### src/rtl/proj_sorter_reader_if.sv
// Index stream from the sorter reader toward the extender.
// The master drives the index beats; the slave returns ready.
interface proj_sorter_reader_if #(
    parameter int INDICE_LEN = 8
);
    logic [INDICE_LEN-1:0] out_idx;
    logic                  out_valid;
    logic                  out_last;
    logic                  in_ready;

    modport master (
        output out_idx,
        output out_valid,
        output out_last,
        input  in_ready
    );

    modport slave (
        input  out_idx,
        input  out_valid,
        input  out_last,
        output in_ready
    );
endinterface

### src/rtl/proj_sorter_reader.sv
// Snapshots the sorter's k-smallest index array on frame_done and streams it one index per beat.
// Latency: first beat one cycle after the accepted frame_done edge, then one beat per cycle.
// Backpressure: beats hold while ready is low; frames arriving mid-stream are dropped and counted.
module proj_sorter_reader #(
    parameter int INDICES_COUNT = 4,
    parameter int INDICE_LEN    = 8,
    parameter int CNT_W         = $clog2(INDICES_COUNT + 1),
    parameter int DROP_W        = 8
) (
    input  logic                                    in_clk,
    input  logic                                    in_rst_n,
    input  logic [INDICES_COUNT-1:0][INDICE_LEN-1:0] in_smallest_idx,
    input  logic [CNT_W-1:0]                        in_valid_count,
    input  logic                                    in_frame_done,
    proj_sorter_reader_if.master                    stream,
    output logic                                    out_busy,
    output logic [DROP_W-1:0]                       out_drop_cnt
);
    localparam int IDX_W = (INDICES_COUNT > 1) ? $clog2(INDICES_COUNT) : 1;

    typedef enum logic {
        IDLE = 1'b0,
        SEND = 1'b1
    } state_t;

    typedef logic [INDICES_COUNT-1:0][INDICE_LEN-1:0] snap_t;

    state_t                state_q,  state_nxt;
    snap_t                 snap_q,   snap_nxt;
    logic [CNT_W-1:0]      count_q,  count_nxt;
    logic [CNT_W-1:0]      ptr_q,    ptr_nxt;
    logic [INDICE_LEN-1:0] idx_q,    idx_nxt;
    logic                  valid_q,  valid_nxt;
    logic                  last_q,   last_nxt;
    logic                  busy_q,   busy_nxt;
    logic [DROP_W-1:0]     drop_q,   drop_nxt;

    logic                  hs;
    logic                  accept;
    logic [CNT_W-1:0]      cnt_clamp;
    logic [CNT_W-1:0]      ptr_inc;

    assign hs        = valid_q & stream.in_ready;
    assign cnt_clamp = (in_valid_count > CNT_W'(INDICES_COUNT)) ? CNT_W'(INDICES_COUNT)
                                                                : in_valid_count;
    assign ptr_inc   = ptr_q + CNT_W'(1);

    // A frame is taken when idle, or on the very edge the final beat is accepted (no bubble).
    assign accept = in_frame_done && ((state_q == IDLE) || (hs && last_q));

    always_comb begin
        state_nxt = state_q;
        snap_nxt  = snap_q;
        count_nxt = count_q;
        ptr_nxt   = ptr_q;
        idx_nxt   = idx_q;
        valid_nxt = valid_q;
        last_nxt  = last_q;
        busy_nxt  = busy_q;
        drop_nxt  = drop_q;

        if (accept) begin
            snap_nxt  = in_smallest_idx;
            count_nxt = cnt_clamp;
            ptr_nxt   = '0;
            if (cnt_clamp != '0) begin
                state_nxt = SEND;
                idx_nxt   = in_smallest_idx[0];
                valid_nxt = 1'b1;
                busy_nxt  = 1'b1;
                last_nxt  = (cnt_clamp == CNT_W'(1));
            end else begin
                state_nxt = IDLE;
                valid_nxt = 1'b0;
                busy_nxt  = 1'b0;
                last_nxt  = 1'b0;
            end
        end else if (state_q == SEND) begin
            if (in_frame_done && (drop_q != {DROP_W{1'b1}})) begin
                drop_nxt = drop_q + DROP_W'(1);
            end
            if (hs) begin
                if (last_q) begin
                    state_nxt = IDLE;
                    valid_nxt = 1'b0;
                    busy_nxt  = 1'b0;
                    last_nxt  = 1'b0;
                end else begin
                    ptr_nxt  = ptr_inc;
                    idx_nxt  = snap_q[ptr_inc[IDX_W-1:0]];
                    last_nxt = (ptr_inc == (count_q - CNT_W'(1)));
                end
            end
        end
    end

    always_ff @(posedge in_clk or negedge in_rst_n) begin
        if (!in_rst_n) begin
            state_q <= IDLE;
            snap_q  <= '0;
            count_q <= '0;
            ptr_q   <= '0;
            idx_q   <= '0;
            valid_q <= 1'b0;
            last_q  <= 1'b0;
            busy_q  <= 1'b0;
            drop_q  <= '0;
        end else begin
            state_q <= state_nxt;
            snap_q  <= snap_nxt;
            count_q <= count_nxt;
            ptr_q   <= ptr_nxt;
            idx_q   <= idx_nxt;
            valid_q <= valid_nxt;
            last_q  <= last_nxt;
            busy_q  <= busy_nxt;
            drop_q  <= drop_nxt;
        end
    end

    assign stream.out_idx   = idx_q;
    assign stream.out_valid = valid_q;
    assign stream.out_last  = last_q;
    assign out_busy         = busy_q;
    assign out_drop_cnt     = drop_q;
endmodule

### src/flat_wrapper.sv
// flat-port wrapper written by rule: the top's interface ports become plain ports
module proj_sorter_reader_flat 
#(
    parameter int INDICES_COUNT = 4,
    parameter int INDICE_LEN    = 8,
    parameter int CNT_W         = $clog2(INDICES_COUNT + 1),
    parameter int DROP_W        = 8
)
  (in_clk, in_rst_n, in_smallest_idx, in_valid_count, in_frame_done, out_busy, out_drop_cnt, stream_out_idx, stream_out_valid, stream_out_last, stream_in_ready);
  proj_sorter_reader_if #(.INDICE_LEN(INDICE_LEN)) stream_i ();
  input  logic in_clk;
  input  logic in_rst_n;
  input  logic [INDICES_COUNT-1:0][INDICE_LEN-1:0] in_smallest_idx;
  input  logic [CNT_W-1:0] in_valid_count;
  input  logic in_frame_done;
  output logic out_busy;
  output logic [DROP_W-1:0] out_drop_cnt;
  output wire logic [$bits(stream_i.out_idx)-1:0] stream_out_idx;
  output wire logic [$bits(stream_i.out_valid)-1:0] stream_out_valid;
  output wire logic [$bits(stream_i.out_last)-1:0] stream_out_last;
  input wire logic [$bits(stream_i.in_ready)-1:0] stream_in_ready;
  assign stream_out_idx = stream_i.out_idx;
  assign stream_out_valid = stream_i.out_valid;
  assign stream_out_last = stream_i.out_last;
  assign stream_i.in_ready = stream_in_ready;
  proj_sorter_reader #(.INDICES_COUNT(INDICES_COUNT), .INDICE_LEN(INDICE_LEN), .CNT_W(CNT_W), .DROP_W(DROP_W)) u_core (.in_clk(in_clk), .in_rst_n(in_rst_n), .in_smallest_idx(in_smallest_idx), .in_valid_count(in_valid_count), .in_frame_done(in_frame_done), .stream(stream_i), .out_busy(out_busy), .out_drop_cnt(out_drop_cnt));
endmodule
### config.mk
export PLATFORM = asap7
export DESIGN_NAME = proj_sorter_reader_flat
export DESIGN_NICKNAME = d
export VERILOG_FILES = /design/src/rtl/proj_sorter_reader_if.sv /design/src/rtl/proj_sorter_reader.sv /design/src/flat_wrapper.sv
export SDC_FILE = /design/constraint.sdc
export NUM_CORES = 1
export LEC_CHECK = 0
export BUFFER_PORTS_ARGS = -buffer_cell BUFx2_ASAP7_75t_R
export CORE_ASPECT_RATIO = 2
export CORE_MARGIN = 3
export CORE_UTILIZATION = 40
export CORNER = BC
export CTS_CLUSTER_DIAMETER = 25
export DETAILED_ROUTE_END_ITERATION = 10
export SYNTH_ARGS = -nofsm -noshare
export SYNTH_HDL_FRONTEND = slang
export SYNTH_SLANG_ARGS = --single-unit
export TNS_END_PERCENT = 30
### constraint.sdc
# times in ps, capacitances in fF
create_clock -name in_clk -period 280 [get_ports in_clk]
set_input_delay 28 -clock in_clk [delete_from_list [all_inputs] [get_ports in_clk]]
set_output_delay 28 -clock in_clk [all_outputs]
set_load 0.5 [all_outputs]
---- Word level (Yosys, flattened, before mapping) ----
Index checks and enable logic that the tools add are counted.
W data, S select, Z words.
storage, ports and cells
  register bits ........................... 57
  input bits .............................. 39
  output and inout port bits .............. 19
  logic and storage cells ................. 63
cells by class
  $add $sub $neg .......................... 3
  magnitude comparators ................... 2
  equal/unequal tests ..................... 5
  mux-type cells .......................... 26
  bitwise gates (word level) .............. 3
  reduce and logical (&&, ||, !) cells .... 13
operators with widths
  operator               count
  $mux W8                6
  $bmux W8 S2            1
  $mux W3                5
  $mux W1                14
  $reduce_and A3 Y1      3
  $add A8 B1 Y8 const B  1
  $ne A8 B8 Y1 const B   1
  $reduce_bool A2 Y1     3
  $ne A2 B2 Y1 const B   2
  $reduce_and A4 Y1      1
  $add A3 B1 Y3 const B  1
  $eq A3 B1 Y1 const B   1
  $eq A3 B3 Y1           1
  $gt A3 B3 Y1 const B   1
  $logic_and A1 B1 Y1    3
  $lt A2 B3 Y1 const B   1
  $reduce_bool A3 Y1     1
  $sub A3 B1 Y3 const B  1
  $not A1 Y1             2
  $reduce_and A2 Y1      1
  $and A1 B1 Y1          1
  $logic_or A1 B1 Y1     1

---- Depth between registers and ports, before layout ----
Gate-level depths: netlist (run 1).
  depth in word-level cells ............... 7
  gate-level depth with buffers ........... 6
  mapped depth without buffers ............ 5

---- Worst setup path after synthesis (run 1) ----
Ideal clock, no wire load.
  path kind ............................... reg-to-reg
  from .................................... reg u_core.ptr_q[0]
  to ...................................... reg u_core.last_q (netlist: u_core.stream.out_last)
  setup time .............................. 14.6 ps
  arrival ................................. 167.0 ps
  data required time ...................... 265.4 ps
  path slack .............................. 98.4 ps
  stages on the path, launching flop included .. 6
  buffers on the path ..................... 0
  period minus slack after synthesis ...... 181.6 ps
  cell sequence ........................... DFFASRHQNx1 -> OR2x2 -> XNOR2x2 -> XNOR2x2 -> AND5x1 -> OR2x2
on the way
  word-level cells in the longest chain between the ends .. 6
ends and longest elaborated chain
  what                      RTL line                   source
  start: declaration        proj_sorter_reader.sv:31   logic [CNT_W-1:0] ptr_q, ptr_nxt;
  start signal: assignment  proj_sorter_reader.sv:112  ptr_q <= ptr_nxt;
  $add A3 B1 Y3             proj_sorter_reader.sv:46   assign ptr_inc = ptr_q + CNT_W'(1);
  $eq A3 B3 Y1              proj_sorter_reader.sv:91   last_nxt = (ptr_inc == (count_q - CNT_W'(1)));
  $mux W1                   proj_sorter_reader.sv:83   if (last_q) begin
  $mux W1                   proj_sorter_reader.sv:82   if (hs) begin
  $mux W1                   proj_sorter_reader.sv:78   end else if (state_q == SEND) begin
  $mux W1                   proj_sorter_reader.sv:62   if (accept) begin
  end signal: assignment    proj_sorter_reader.sv:115  last_q <= last_nxt;
  end: declaration          proj_sorter_reader.sv:34   logic last_q, last_nxt;
Every way passes these cells. The select of a mux whose other input is x is not followed.
A chain may end at the register's enable or synchronous reset.

---- Worst setup path in the final report (run 1) ----
  from .................................... reg u_core.state_q
  to ...................................... reg u_core.snap_q[11] (netlist bit)
on the way
  word-level cells in the longest chain between the ends .. 3
ends and longest elaborated chain
  what                      RTL line                   source
  start: declaration        proj_sorter_reader.sv:28   state_t state_q, state_nxt;
  start signal: assignment  proj_sorter_reader.sv:109  state_q <= state_nxt;
  $not A1 Y1                proj_sorter_reader.sv:49   assign accept = in_frame_done && ((state_q == IDLE) || (hs && last_q));
  $logic_or A1 B1 Y1        proj_sorter_reader.sv:49
  $logic_and A1 B1 Y1       proj_sorter_reader.sv:49
  end signal: assignment    proj_sorter_reader.sv:110  snap_q <= snap_nxt;
  end: declaration          proj_sorter_reader.sv:29   snap_t snap_q, snap_nxt;
Every way passes these cells.

==> summary.txt, run 1 <==
Logic synthesis
  – Synth Register Bits: 57
  – Synth warn: 1
  – Cell taking the most area after synthesis: DFFASRHQNx1
  – Synth Flop Type: DFFASRHQNx1
  – Most frequent cell after synthesis: DFFASRHQNx1
  – Synth area leaders: DFFASRHQNx1 51%, AO21x1 8.3%, NOR2x1 5.6%
  – Register area share after synthesis: 0.511
  – Post-synthesis async set-or-reset flop share: 1.00
  – Syn Inst Count: 283
  – Post-synth design cell area: between 40 and 50 sq um
  – Syn Area/Cell: 0.150 sq um
  – Synth top cells by count: 57 x DFFASRHQNx1, 40 x AO21x1, 34 x INVx1
  – Synth cell types: 32
  – Post-synth top area share: 0.511

Min path
  – Worst Hold Class: input pin to flop

STA
  – Setup TNS Final: 0 ps
  – Min cycle time layout: 222 ps
  – RSZ-0062 raised after global routing: false
  – Final slew viol count: 0
  – Max Freq: 4500 MHz
  – Final worst slack: 57.9 ps
  – Final Cycle Share: 0.793
  – Worst Max-Slew Pin Slew: 206 ps
  – Fin Clk Skew: 2.77 ps
  – Max_slew headroom: 0.356
  – Final setup violation count: 0
  – Final hold vios: 0

Outcome
  – Run status: finished clean

Setup path
  – WP data required: 321 ps
  – Worst setup EP type: flop
  – Reg2reg path depth: 5
  – Critical Path Fanout Max: 46
  – Worst EP arrival: 263 ps
  – FF-to-FF End: u_core.snap_q[11]
  – Reg-to-reg slack, setup: 58 ps
  – CP startpoint kind: flop
  – RR Startpoint: u_core.state_q
  – CP endpoint: u_core.snap_q[11]
  – Crit path kind: flop to flop
  – Worst setup startpoint: u_core.state_q

Global routing
  – First-pass GRT wire length: between 1.5 and 2 mm
  – Largest net degree at the start of global routing: 58
  – Total grt overflow: 0
  – Global Route Usage Sum: 0.0436
  – Vias in the first global route: 2,886

Routing
  – Wire length on M3: between 400 and 500 um
  – Wire length on M2: 299 um
  – DR WL/cell: about 1.8 um
  – Drt pass-1 iters: 4
  – Drt total wl: ~960 um
  – Initial DRC Count: 63
  – M4 WL post-DR: 132 um
  – Drc violations: 0
  – DR vias: 2,999
  – ANT nets after route: 0
  – Via/cell ratio: roughly 5.7

Clock tree
  – CTS tree: done
  – Number of H-tree levels: 3
  – Setup Buffers After CTS: 0
  – Sink Count: 57
  – Clock transition at path regs: roughly 15 ps
  – Clock root buffer: BUFx4
  – Max clock buf depth: 2
  – CTS Buf Count: 9
  – Later-pin clock latency in the skew report: between 40 and 50 ps
  – Post_cts resized: 0

Floorplanning
  – Die area: 273 sq um
  – Core area: about 100 sq um
  – Top-Level Pins: 58
  – Die Y: 20.5 um
  – Row Count: 52
  – Die X: 13.3 um
  – Initial Util: 0.417

Placement
  – Placed cells: 487
  – Pre-CTS setup slack: 66.5 ps
  – I/O Buffers: 57
  – Hpwl dp: 737 um
  – Final GP Congestion: around 0.52

Finish
  – Layout cell share with drive strength beyond 1: 0.354
  – Layout area overhead: 29.4%
  – Finished Layout Cells: 528
  – ANT cells: 0
  – Utilization after layout: 0.539
  – Fin nets: 459
  – Fill cells: 576

Power
  – Clk pwr share: 0.372
  – Leakage power: 31.7 nW
  – Flop pwr share: 0.449
  – P per Cell Area: 12,900 nW/um^2
  – Combinational share of power: 0.180
  – Switching share of power: 0.276
  – Max VDD drop: 2930 uV
  – P_sw: 0.195 mW
  – Pint: ~0.51 mW

Flow run
  – Max Cap Viol: 0
-- timing repair --
item | in CTS | in global routing
endpoints found under the hold margin | 25 | 1
hold buffers | 25 | 1
endpoints found under the setup margin | 0 | 0
-- worst max-delay path, stage by stage, from the launching register on --
cell and delay [ps]:
DFFASRHQNx1 59, AO31x2 44, AND2x2 32, BUFx6f 27, NOR2x1 15, AO21x1 18
-- logic make-up (layout without fill, tap and decap cells) --
group                     Yosys count  count (layout)  synth area share
other                               1              57           0.00103
buffers and inverters              51             136            0.0644
xor gates and xnor gates           10              10            0.0386
and+or+nand+nor                    78              78             0.166
DFF                                57              57             0.511
AOI/OAI and AO/OA                  86              86             0.219
-- metrics by stage --
stage          hold WS (ps)  power [mW]  area, sq um
2_1_floorplan          11.1       0.392         44.8
3_3_place_gp           38.3       0.444         51.1
3_5_place_dp           39.3       0.445         51.1
4_1_cts               0.428       0.712         54.7
5_1_grt                3.50       0.733         54.8
6_report               5.94       0.708         54.8
-- cells in the final DEF (no fill, tap or decap), types with 7 or more instances in the layout --
master       count
AND2x2          14
NOR2x1          27
OAI21x1          7
INVx1           34
OR3x1           10
AOI21x1         15
BUFx4            9
BUFx2           85
DFFASRHQNx1     57
OA21x2           9
TIEHIx1         57
AND3x1          10
XNOR2x2          7
AO21x1          40
-- cell type report --
cell class	instances	area (sq um)	share of cell area
clock buffer	14	1.71	0.0312
clock inverter	1	0.0875	0.00160
inverter	36	1.60	0.0293
multi-input combinational	174	17.9	0.328
sequential	57	21.6	0.395
tap	104	3.03	0.0554
tie	57	2.49	0.0455
timing repair buffer	85	6.28	0.115
-- per-layer routing --
metal / vias to the layer above / share of wire / track usage
M7: - / 0 / 0
M6: 0 / 0 / 0
M5: 0 / 0.066 / 0.0224
M4: 43 / 0.14 / 0.0323
M3: 155 / 0.48 / 0.0831
M2: 1635 / 0.31 / 0.0772
M1: 1166 / - / -
-- how the worst min path moves through the flow --
stage | start | endpoint | cells after the start | slack (ps)
after floorplan | in_rst_n | u_core.count_q[0] | 0 | 11
after global placement | u_core.snap_q[1] | u_core.snap_q[1] | 1 | 38
after detailed placement | u_core.snap_q[1] | u_core.snap_q[1] | 1 | 39
after CTS | in_valid_count[2] | u_core.count_q[2] | 2 | 0.4
after global routing | in_smallest_idx[10] | u_core.snap_q[10] | 3 | 4
final | in_smallest_idx[10] | u_core.snap_q[10] | 3 | 6
-- sequential cells by signal, indices dropped and copies added, names as in the netlist --
register,count
u_core.stream.out_idx,8
u_core.stream.out_last,1
u_core.ptr_q,3
u_core.out_drop_cnt,8
u_core.snap_q,32
u_core.stream.out_valid,1
u_core.state_q,1
u_core.count_q,3
-- power groups by stage --
stage	sequential (mW)	combinational (mW)	clock, mW
after detailed placement	0.324	0.120	0
after global routing	0.320	0.137	0.276
after global placement	0.324	0.120	0
after floorplan	0.318	0.0732	0
after CTS	0.318	0.129	0.266
final	0.317	0.127	0.263
No activity file was read; power rests on OpenSTA's default activity.
==> run 2: changes to the inputs <==
- clock period: 280 -> 218 ps (I/O delays scaled with it)
==> summary.txt, run 2 (synthesis gave the netlist of run 1 again) <==
Global routing
  – Largest net degree at the start of global routing: 32 (-45%)
  – Vias in the first global route: 3,079 (+6.7%)
  – First-pass GRT wire length: 1.61 mm (+4.9%)
  – Global Route Usage Sum: 0.0456 (+0.00202)
  – Total grt overflow: 0 (unchanged)

Min path
  – Hold_sp: in_smallest_idx[5]
  – Worst Hold Class: input pin to flop
  – Hold depth: 4 (+1)
  – Hold EP: u_core.stream.out_idx[5]

Clock tree
  – Post_cts resized: 0 (unchanged)
  – Clock root buffer: BUFx4
  – Sink Count: 57 (unchanged)
  – Clock transition at path regs: 15 ps (about the same)
  – Setup Buffers After CTS: 0 (unchanged)
  – Cts hold-fix bufs: 52 (+110%)
  – Number of H-tree levels: 3 (unchanged)
  – CTS tree: done
  – Max clock buf depth: 2 (unchanged)
  – Later-pin clock latency in the skew report: 46 ps (about the same)
  – CTS Buf Count: 9 (unchanged)

Floorplanning
  – Row Count: 52 (unchanged)
  – Die Y: 20.5 um (unchanged)
  – Top-Level Pins: 58 (unchanged)
  – Initial Util: 0.417 (unchanged)
  – Core area: 102 sq um (unchanged)
  – Die X: 13.3 um (unchanged)
  – Die area: 273 sq um (unchanged)

Placement
  – Hpwl dp: 805 um (+9.2%)
  – Pre-CTS setup slack: 28.1 ps (-38.5 ps)
  – I/O Buffers: 57 (unchanged)
  – Final GP Congestion: 0.543 (+3.9%)

Finish
  – Layout area overhead: 36.7%
  – Layout cell share with drive strength beyond 1: 0.408 (+0.0544)
  – ANT cells: 0 (unchanged)
  – Utilization after layout: 0.569 (+0.0303)
  – Largest Register: u_core.snap_q
  – Fin nets: 498 (+8.5%)
  – Most common cell after layout, fill and taps aside: BUFx2
  – Largest register FFs: 32 (unchanged)
  – Fill cells: 608 (+5.6%)
  – Most frequent cells in the layout: 112 x BUFx2, 57 x DFFASRHQNx1, 57 x TIEHIx1

STA
  – Final slew viol count: 0 (unchanged)
  – Max Freq: 5150 MHz (+14%)
  – Max_slew headroom: 0.646 (+0.290)
  – Final worst slack: 23.9 ps (-34.0 ps)
  – Final hold vios: 0 (unchanged)
  – RSZ-0062 raised after global routing: false
  – Worst Max-Slew Pin Slew: 113 ps (-92.7 ps)
  – Final Cycle Share: 0.890 (+0.0971)
  – Min cycle time layout: 194 ps (-28.0 ps)
  – Final setup violation count: 0 (unchanged)
  – Setup TNS Final: 0 ps (unchanged)
  – Fin Clk Skew: 2.87 ps (+0.0981 ps)

Flow run
  – Max Cap Viol: 0 (unchanged)

Routing
  – Drc violations: 0 (unchanged)
  – Initial DRC Count: 82 (+30%)
  – Drt pass-1 iters: 2 (-2)
  – DR WL/cell: 1.77 um (-2.3%)
  – Via/cell ratio: 5.63 (-0.79%)
  – ANT nets after route: 0 (unchanged)
  – DR vias: 3,195 (+6.5%)
  – Drt total wl: 1.00 mm (+4.9%)

Setup path
  – Worst EP arrival: 225 ps (-38 ps)
  – Crit path kind: flop to flop
  – FF-to-FF End: u_core.stream.out_idx[4]
  – RR Startpoint: u_core.state_q
  – Critical Path Fanout Max: 12 (-74%)
  – WP data required: 249 ps (-72 ps)
  – Reg2reg path depth: 5 (unchanged)
  – CP startpoint kind: flop
  – Worst setup EP type: flop
  – Reg-to-reg slack, setup: 24 ps (-34 ps)

Power
  – Max VDD drop: 3260 uV (+11%)
  – Leakage power: 34.1 nW (+7.6%)
  – P per Cell Area: 16,100 nW/um^2 (+25%)

Outcome
  – Run status: finished clean
[run 2: cell types whose count changed in the layout (fill, tap and decap cells not counted)]
cell / previous run / this run
BUFx6f: 1 / 2
BUFx3: 1 / 10
INVx3: 0 / 1
BUFx2: 85 / 112
INVx5: 0 / 1
[run 2: worst max-delay path by stage]
stage                               start  slack [ps]  cells past startpoint                       end
final                      u_core.state_q          24                      5  u_core.stream.out_idx[4]
after floorplan           u_core.ptr_q[0]          36                      5    u_core.stream.out_last
after detailed placement   u_core.state_q          28                      5  u_core.stream.out_idx[5]
after global placement     u_core.state_q          29                      5  u_core.stream.out_idx[3]
after global routing       u_core.state_q          16                      5  u_core.stream.out_idx[4]
after CTS                  u_core.state_q          24                      5  u_core.stream.out_idx[4]
[run 2: report_power, final]
group / total (mW) / switching [mW] / internal, mW
Clock: 0.343 / 0.154 / 0.189
Combinational: 0.188 / 0.0822 / 0.106
Sequential: 0.402 / 0.0307 / 0.371
Total: 0.932 / 0.267 / 0.665
[run 2: area by class of cell]
type,count,area (sq um),share of cell area
timing repair buffer,124,9.33,0.161
clock buffer,12,1.56,0.0270
sequential,57,21.6,0.374
tap,104,3.03,0.0524
multi-input combinational,174,17.9,0.310
inverter,36,1.60,0.0277
tie,57,2.49,0.0431
clock inverter,3,0.262,0.00454
[run 2: through the flow]
step                      hold slack (ps)  power [mW]  cells  instance area, sq um
after floorplan                      4.90       0.503    339                  44.8
after global placement               36.7       0.579    497                  52.0
after detailed placement             36.9       0.580    497                  52.0
after CTS                           0.414       0.938    564                  57.6
after global routing                 1.26       0.964    567                  57.8
final                                3.79       0.932    567                  57.8
[run 2: metal layers]
layer / global-route usage / wire length (um) / vias up
M1: - / - / 1244
M2: 0.0797 / 310 / 1767
M3: 0.0910 / 507 / 138
M4: 0.0302 / 120 / 46
M5: 0.0228 / 66 / 0
M6: 0 / 0 / 0
M7: 0 / 0 / -
[run 2: critical path, cell delays in order (launching register included)]
cell         delay, ps
DFFASRHQNx1         59
INVx1               12
AND2x2              20
OAI22x1             36
NOR2x2              36
AOI21x1             12
==> run 3: changes to the inputs <==
- CAP_MARGIN: not set -> 20
- REMOVE_ABC_BUFFERS: not set -> 1
==> summary.txt, run 3 (synthesis gave the netlist of run 1 again) <==
Clock tree
  – Clock root buffer: BUFx4
  – Later-pin clock latency in the skew report: 45 ps (about the same)
  – CTS Buf Count: 9 (unchanged)
  – Max clock buf depth: 2 (unchanged)
  – CTS tree: done
  – Clock transition at path regs: 15 ps (about the same)
  – Number of H-tree levels: 3 (unchanged)
  – Sink Count: 57 (unchanged)

Power
  – P per Cell Area: 16,000 nW/um^2 (-0.79%)
  – Leakage power: 34.1 nW (about the same)
  – Max VDD drop: 3740 uV (+15%)

STA
  – Max Freq: 5080 MHz (-1.4%)
  – RSZ-0062 raised after global routing: false
  – Worst Max-Slew Pin Slew: 69.0 ps (-44.3 ps)
  – Final slew viol count: 0 (unchanged)
  – Min cycle time layout: 197 ps (+2.71 ps)
  – Max_slew headroom: 0.784 (+0.138)
  – Final worst slack: 21.2 ps (-2.71 ps)
  – Setup TNS Final: 0 ps (unchanged)
  – Hold WS: 1.75 ps (-2.04 ps)
  – Final setup violation count: 0 (unchanged)
  – Fin Clk Skew: 2.39 ps (-0.479 ps)
  – Final hold vios: 0 (unchanged)
  – Final Cycle Share: 0.903 (+0.0124)

Finish
  – Largest register FFs: 32 (unchanged)
  – Fill cells: 569 (-6.4%)
  – Layout cell share with drive strength beyond 1: 0.406 (-0.00257)
  – Layout area overhead: 36.5% (about the same)
  – ANT cells: 0 (unchanged)
  – Largest Register: u_core.snap_q
  – Area of the multi-input gates: 17.9 sq um (unchanged)
  – Most frequent cells in the layout: 112 x BUFx2, 57 x DFFASRHQNx1, 57 x TIEHIx1
  – Most common cell after layout, fill and taps aside: BUFx2
  – Fin nets: 495 (-0.60%)
  – Register area: 21.6 sq um (unchanged)

Routing
  – Drc violations: 0 (unchanged)
  – Initial DRC Count: 100 (+22%)
  – Drt pass-1 iters: 4 (+2)
  – ANT nets after route: 0 (unchanged)
  – DR WL/cell: 1.67 um (-5.8%)
  – DR vias: 3,055 (-4.4%)
  – Drt total wl: 942 um (-6.2%)
  – Via/cell ratio: 5.41 (-4.0%)

Setup path
  – Critical Path Fanout Max: 14 (+2)
  – Worst EP arrival: 228 ps (+3 ps)
  – Worst setup EP type: flop
  – WP data required: 249 ps (about the same)
  – Crit path kind: flop to flop
  – CP startpoint kind: flop

Floorplanning
  – Initial Util: 0.417 (unchanged)
  – Die area: 273 sq um (unchanged)
  – Top-Level Pins: 58 (unchanged)
  – Row Count: 52 (unchanged)
  – Core area: 102 sq um (unchanged)
  – Die X: 13.3 um (unchanged)
  – Die Y: 20.5 um (unchanged)

Global routing
  – Largest net degree at the start of global routing: 37 (+16%)
  – Global Route Usage Sum: 0.0427 (-0.00285)
  – Vias in the first global route: 3,058 (-0.68%)
  – First-pass GRT wire length: 1.51 mm (-6.0%)
  – Total grt overflow: 0 (unchanged)

Placement
  – I/O Buffers: 57 (unchanged)
  – Pre-CTS setup slack: 27.0 ps (-1.05 ps)
  – Hpwl dp: 750 um (-6.8%)
  – Final GP Congestion: 0.517 (-4.8%)

Min path
  – Worst Hold Class: input pin to flop

Outcome
  – Run status: finished clean

Flow run
  – Max Cap Viol: 0 (unchanged)
-- run 3: per-stage QoR --
step / utilization / instances / power (mW) / area (sq um)
finish: 0.569 / 565 / 0.924 / 57.8
global route: 0.569 / 565 / 0.956 / 57.8
CTS: 0.567 / 563 / 0.932 / 57.6
detailed placement: 0.512 / 496 / 0.570 / 52.0
global placement: 0.512 / 496 / 0.568 / 52.0
floorplan: - / 324 / 0.501 / 43.7
-- run 3: power by group --
part / total [mW] / switching, mW / internal, mW
sequential: 0.405 / 0.0337 / 0.371
combinational: 0.174 / 0.0735 / 0.101
clock: 0.345 / 0.141 / 0.204
total: 0.924 / 0.248 / 0.676
-- run 3: critical path: stages, from the launching register on --
cell and delay (ps):
DFFASRHQNx1 53, INVx2 13, AO31x2 28, AND2x2 39, BUFx6f 26, AO21x1 16
-- run 3: what timing repair did --
action | 4_1_cts | 5_1_grt
hold endpoints to repair | 50 | 2
hold buffers | 51 | 2
gates resized for setup | 0 | 0
setup buffers | 0 | 0
-- run 3: cell type report --
| type | count | area share |
|---|---|---|
| Sequential cell | 57 | 0.374 |
| Multi-Input combinational cell | 174 | 0.311 |
| Timing Repair Buffer | 121 | 0.159 |
| Tap cell | 104 | 0.0525 |
| Tie cell | 57 | 0.0431 |
| Clock buffer | 15 | 0.0315 |
| Inverter | 36 | 0.0277 |
| Clock inverter | 1 | 0.00126 |
-- run 3: worst paths after layout --
kind	startpoint	end	slack (ps)	cells past startpoint
min in group asynchronous	in_rst_n	u_core.snap_q[20]	5	3
hold reg to reg	u_core.snap_q[7]	u_core.snap_q[7]	40	1
setup / recovery	u_core.stream.out_last	u_core.snap_q[31]	21	5
hold / removal	in_smallest_idx[27]	u_core.snap_q[27]	2	3
setup reg to reg	u_core.stream.out_last	u_core.snap_q[31]	21	5
max in group asynchronous	in_rst_n	u_core.stream.out_idx[4]	189	3
-- run 3: metal layers --
layer  routed length, um  global-route usage
M5                    58              0.0224
M2                   301              0.0744
M4                   105              0.0273
M7                     0                   0
M3                   476              0.0856
M6                     0                   0
